==> src/rtl/viterbi_ber_ctrl.sv <==
// BER test sequencer: drives the convolutional encoder, injects channel errors and counts
// decoded/channel bit errors per frame. Define VITERBI_BURST_ERR_EN to repeat each injected mask once.
module viterbi_ber_ctrl #(
    parameter int          FRAME_LEN = 256,
    parameter int          TAIL_LEN  = 2,
    parameter int          DEC_LAT   = 40,
    parameter logic [15:0] DATA_SEED = 16'hACE1,
    parameter logic [15:0] ERR_SEED  = 16'h1D0F
) (
    input  logic        clk,
    input  logic        rst,
    input  logic        start_i,
    input  logic        abort_i,
    input  logic [3:0]  err_rate_i,
    input  logic        decoder_o_i,
    output logic        encoder_i,
    output logic        enable_encoder_i,
    output logic [1:0]  err_mask_o,
    output logic        busy_o,
    output logic        done_o,
    output logic [15:0] bit_err_ct_o,
    output logic [15:0] chan_err_ct_o
);
    typedef enum logic [2:0] {IDLE, RUN, TAIL, DRAIN, DONE} state_t;

    localparam logic [15:0] RUN_LAST  = 16'(FRAME_LEN - 1);
    localparam logic [15:0] TAIL_LAST = 16'((TAIL_LEN > 0) ? TAIL_LEN - 1 : 0);
    // Every stage except the last; the last one is compared in the current cycle.
    localparam logic [DEC_LAT-1:0] EARLY_MASK = {DEC_LAT{1'b1}} >> 1;

    function automatic logic [15:0] lfsr_next(input logic [15:0] v);
        return {v[0] ^ v[2] ^ v[3] ^ v[5], v[15:1]};
    endfunction

    function automatic logic [15:0] sat_add(input logic [15:0] a, input logic [1:0] b);
        logic [16:0] s;
        s = {1'b0, a} + {15'd0, b};
        return s[16] ? 16'hFFFF : s[15:0];
    endfunction

    state_t               state, state_nx;
    logic [15:0]          cnt;
    logic [15:0]          data_lfsr;
    logic [15:0]          err_lfsr;
    logic [15:0]          bit_err_ct;
    logic [15:0]          chan_err_ct;
    logic [DEC_LAT-1:0]   vld_p;
    logic [DEC_LAT-1:0]   bit_p;
    logic                 active;
    logic                 inject;
    logic                 cmp_err;
    logic [1:0]           lfsr_mask;
    logic [1:0]           mask_pop;
`ifdef VITERBI_BURST_ERR_EN
    logic                 rpt;
    logic [1:0]           rpt_mask;
`endif

    always_comb begin
        state_nx = state;
        case (state)
            IDLE:    if (start_i) state_nx = RUN;
            RUN:     if (cnt == RUN_LAST) state_nx = (TAIL_LEN > 0) ? TAIL : DRAIN;
            TAIL:    if (cnt == TAIL_LAST) state_nx = DRAIN;
            DRAIN:   if ((vld_p & EARLY_MASK) == '0) state_nx = DONE;
            DONE:    state_nx = IDLE;
            default: state_nx = IDLE;
        endcase
        if (abort_i && state != IDLE) state_nx = IDLE;
    end

    always_comb begin
        active     = (state == RUN) || (state == TAIL);
        inject     = active && (err_lfsr[3:0] < err_rate_i);
        lfsr_mask  = {err_lfsr[15], ~err_lfsr[15]};
        err_mask_o = inject ? lfsr_mask : 2'b00;
`ifdef VITERBI_BURST_ERR_EN
        if (active && rpt) err_mask_o = rpt_mask;
`endif
        mask_pop         = {1'b0, err_mask_o[1]} + {1'b0, err_mask_o[0]};
        encoder_i        = (state == RUN) && data_lfsr[0];
        enable_encoder_i = active;
        busy_o           = (state != IDLE);
        done_o           = (state == DONE);
        cmp_err          = vld_p[DEC_LAT-1] && (decoder_o_i != bit_p[DEC_LAT-1]);
    end

    assign bit_err_ct_o  = bit_err_ct;
    assign chan_err_ct_o = chan_err_ct;

    always_ff @(posedge clk) begin
        if (!rst) begin
            state       <= IDLE;
            cnt         <= '0;
            data_lfsr   <= DATA_SEED;
            err_lfsr    <= ERR_SEED;
            bit_err_ct  <= '0;
            chan_err_ct <= '0;
            vld_p       <= '0;
        end else begin
            state <= state_nx;
            cnt   <= (state_nx != state) ? 16'd0 : cnt + 16'd1;
            if (state == IDLE && start_i) begin
                data_lfsr   <= DATA_SEED;
                err_lfsr    <= ERR_SEED;
                bit_err_ct  <= '0;
                chan_err_ct <= '0;
            end else begin
                if (state == RUN) data_lfsr <= lfsr_next(data_lfsr);
                if (active) err_lfsr <= lfsr_next(err_lfsr);
                chan_err_ct <= sat_add(chan_err_ct, mask_pop);
                if (cmp_err) bit_err_ct <= sat_add(bit_err_ct, 2'd1);
            end
            // p0 captures the payload bit; p[DEC_LAT-1] lines up with decoder_o_i
            if (abort_i && state != IDLE) vld_p <= '0;
            else vld_p <= (vld_p << 1) | DEC_LAT'(state == RUN);
        end
    end

    always_ff @(posedge clk) begin
        bit_p <= (bit_p << 1) | DEC_LAT'(encoder_i);
    end

`ifdef VITERBI_BURST_ERR_EN
    always_ff @(posedge clk) begin
        if (!rst) rpt <= 1'b0;
        else      rpt <= inject && !rpt;
        rpt_mask <= lfsr_mask;
    end
`endif

endmodule

==> config.mk <==
export PLATFORM = ihp-sg13g2
export DESIGN_NAME = viterbi_ber_ctrl
export DESIGN_NICKNAME = d
export VERILOG_FILES = /design/src/rtl/viterbi_ber_ctrl.sv
export SDC_FILE = /design/constraint.sdc
export NUM_CORES = 1
export LEC_CHECK = 0
export ABC_AREA = 1
export BUFFER_PORTS_ARGS = -buffer_cell sg13g2_buf_4
export CORE_MARGIN = 22
export CORE_UTILIZATION = 45
export CTS_BUF_LIST = sg13g2_buf_16
export DETAILED_ROUTE_END_ITERATION = 6
export GPL_TIMING_DRIVEN = 0
export HOLD_SLACK_MARGIN = 0.03
export PLACE_DENSITY = 0.68
export SLEW_MARGIN = 10
export SYNTH_ARGS = -nofsm -noshare
export SYNTH_HDL_FRONTEND = slang
export SYNTH_SLANG_ARGS = --single-unit
==> constraint.sdc <==
create_clock -name clk -period 2.4 [get_ports clk]
set_input_delay 0.48 -clock clk [delete_from_list [all_inputs] [get_ports clk]]
set_output_delay 0.48 -clock clk [all_outputs]
set_load 0.05 [all_outputs]
==> results.txt <==
- The run finished, with violations left.
- Violated checks: fanout limit
- Clock period minus final worst setup slack: 2180 ps
* Count of pins on the block boundary: 47
* Largest clock skew in the final design: 3.60 ps
- Final Routed Wirelength: 17.9 mm
- Most used flip-flop cell after synthesis: sg13g2_dfrbpq_1
* Sum of routed wire segments on Metal2: 10.6 mm
- Kind of path behind the tightest hold check: flip-flop to flip-flop
- Final hold analysis gives a worst-case slack of 190 ps.
* GRT Overall Usage: 0.0585
- In the finished design, the share of the clock period the worst path needs comes to 0.907.
* Die Wd: 207 um
* Power density over the cells: 490 nW/um2
* Proportion of netlist area held by the largest area contributor: 0.665
* Max-fanout violation count: 1
- Placeable core area: 26,500 um2
- Critical R2R Capture: chan_err_ct_o[12]
- Synthesis inferred 163 register bits.
* Worst r2r path cells: 18
* Commonest cells post-synth: 163 x sg13g2_dfrbpq_1, 94 x sg13g2_inv_1, 74 x sg13g2_nand2_1
* Maximum fanout along the worst path: 8
* Endpoint of the most critical setup path: chan_err_ct_o[12]
- Antenna violations before repair: 0
* Slew margin rel.: 0.905
- NumNets Final: 936
- In the detailed route, the total length drawn on Metal3 is 7.12 mm.
- The via count of the first global-routing pass is 4,773.
- After floorplanning, the core was divided into 43 placement rows.
- Setup slack of the most critical reg-to-reg path: 220 ps
- Static leakage power: 756 nW
* Via density per instance: 4.77
- Clock-pin slew on the worst setup and hold paths: 20 ps
* Startpoint type of the worst setup path: flip-flop
- Arr. time, crit path: 2340 ps
- Routability Congestion: 0.470
- Residual DRC: 0
- The average instance in the mapped netlist occupies 18.8 um2.
- The largest total area in the synthesized netlist belongs to sg13g2_dfrbpq_1.
- Synthesized instance count: 640
* Area enclosed by the die boundary: 43,000 um2
* Maximum level of the CTS H-tree: 5
* Fraction of final layout cells sized beyond drive strength 1: 0.144
- Sorting the synthesized cells by area gives the leading types as sg13g2_dfrbpq_1 66%, sg13g2_nand2_1 4.5%, sg13g2_nor2_1 4.3%.
* DPL Wire Length: 13.0 mm
* TAP cells: 0
* Hold Vio Cnt, Final: 0
- The setup path with the least slack is of type flip-flop to flip-flop.
* Buffer type at the clock tree root: sg13g2_buf_16
- The later pin in the worst-skew pair is clocked with a latency of 280 ps.
- Most repeated cell in the gate-level netlist after synthesis: sg13g2_dfrbpq_1
* Clock tree from TritonCTS: done
- The tool flagged a number of max-cap violations equal to 0.
* Fill cells: 1,322
* First-pass iteration count of the detailed router: 5
- The tree built by TritonCTS fans out to 163 sinks.
- Reg2Reg Launch Point: state[1]
* Final-report setup violation count: 0
- TritonCTS buffer count: 49
* Maximum clock frequency: 459 MHz
- Area Growth Syn to Fin: 35.9%
* Die height: 207 um
- Pin count of the biggest net entering global routing: 17
* Count of routing violations after the opening detailed-route iteration: 151
* Remaining antenna violation count after routing: 0
- Setup repair after global routing could not meet its margin everywhere.
- The total overflow left after global routing is 0.
- STA classifies the critical path endpoint as a flip-flop.
- Total count of max-transition violations in the final report: 0
- Post-synthesis sequential area ratio: 0.665
- No sink is reached through more buffers than the 3 on the longest clock path.
- Antenna cell count: 0
* Count of cell types in the netlist: 24
- For the worst setup path, the data required time is 2560 ps.
- Port buffering added 46 buffers.
* Crit path from: state[1]
- The cell area that synthesis handed to floorplanning was 12,000 um2.
- Worst Max-Slew Pin Slew: 239 ps
- Placed cell areas: 14,000 um2
- For this run, the number of Yosys warnings is 1.
* Post-route design area: 16,300 um2
- The first global-routing pass estimated 29.2 mm of wire.
- Average wire per standard cell: 19.2 um
- Overall power: 8.01 mW
- Amount of wire on Metal4 after detailed routing: 118 um
- Worst-case vdd ir drop: 6.99 mV
- The initial utilization of the core area, before any placement, comes to 0.453.
- The routed layout has 4,426 vias.
-- layout make-up --
cell class	instances	area, um2	area share
Buffer	22	234	0.0143
Clock buffer	49	2220	0.136
Clock inverter	3	16.3	0.00100
Inverter	96	533	0.0327
Multi-Input combinational cell	358	3270	0.200
Sequential cell	163	7990	0.489
Tie cell	163	1180	0.0724
Timing Repair Buffer	74	891	0.0545
-- where the power goes --
part	total [mW]	internal [mW]	switching (mW)
logic	0.202	0.0642	0.138
registers	3.80	3.78	0.0239
clock network	4.00	2.96	1.05
-- routing by layer --
| layer | track usage | vias up | part of all wire |
|---|---|---|---|
| Metal4 | 0 | 0 | 0.0066 |
| Metal3 | 0.0875 | 36 | 0.40 |
| Metal2 | 0.154 | 1812 | 0.59 |
| Metal5 | 0 | - | 0 |
| Metal1 | - | 2578 | - |
-- critical path, stage by stage, from the launching register on --
cell and delay, ps:
sg13g2_dfrbpq_2 210, sg13g2_inv_4 40, sg13g2_nor3_2 140, sg13g2_nor2_2 80, sg13g2_buf_4 90, sg13g2_buf_4 90
sg13g2_nor2_2 70, sg13g2_nand3_1 120, sg13g2_nor3_2 120, sg13g2_nand4_1 160, sg13g2_nor3_2 120, sg13g2_nand4_1 110
sg13g2_buf_4 120, sg13g2_nor3_2 100, sg13g2_nand4_1 110, sg13g2_buf_4 120, sg13g2_buf_16 80, sg13g2_buf_4 100
sg13g2_a21oi_2 60
-- cells in the final DEF (no fill, tap or decap), drive strengths merged --
cell      n
a21oi    58
and2      1
buf     145
dfrbpq  163
inv      99
nand2    75
nand2b   12
nand3    27
nand3b    1
nand4    11
nor2     79
nor2b    18
nor3     23
nor4      8
o21ai    20
tiehi   163
xnor2    25
-- worst min-delay path by stage --
stage / cells after the start / from / end / slack (ps)
final: 0 / bit_p[23] / bit_p[24] / 190
after CTS: 0 / bit_p[31] / bit_p[32] / 190
after global routing: 0 / bit_p[38] / bit_p[39] / 190
after global placement: 0 / bit_p[25] / bit_p[26] / 180
after detailed placement: 0 / bit_p[37] / bit_p[38] / 180
after floorplan: 0 / bit_p[9] / bit_p[10] / 180
-- flip-flops by register name (all words and copies together) (netlist names) --
| name | count |
|---|---|
| chan_err_ct_o | 16 |
| bit_err_ct_o | 16 |
| bit_p | 40 |
| data_lfsr | 16 |
| cnt | 16 |
| vld_p | 40 |
| state | 3 |
| err_lfsr | 16 |
-- through the flow --
stage	utilization	instances	setup slack (ps)	setup TNS (ps)
6_report	0.616	928	222	0
5_1_grt	0.616	928	-0.898	-0.898
4_1_cts	0.614	926	8.50	0
3_5_place_dp	0.528	869	-349	-3320
3_3_place_gp	0.522	848	0.133	0
2_1_floorplan	-	802	270	0
-- logic make-up (layout without fill, tap and decap cells) --
kind of cell	after synthesis	after routing	synth area share
AND/OR/NAND/NOR	255	255	0.177
flip-flops	163	163	0.665
buffers and inverters	118	244	0.0639
AO/OA/AOI/OAI	78	78	0.0634
XOR/XNOR	25	25	0.0302
other	1	163	0.000604
-- repair_timing --
item | in CTS | in global routing
resized for setup | 3 | 8
pin swaps | 3 | 6
setup endpoints to repair | 16 | 21
hold buffers | 0 | 0
setup buffers | 5 | 2
cloned | 0 | 0
Power figures use the tool's default switching activity.
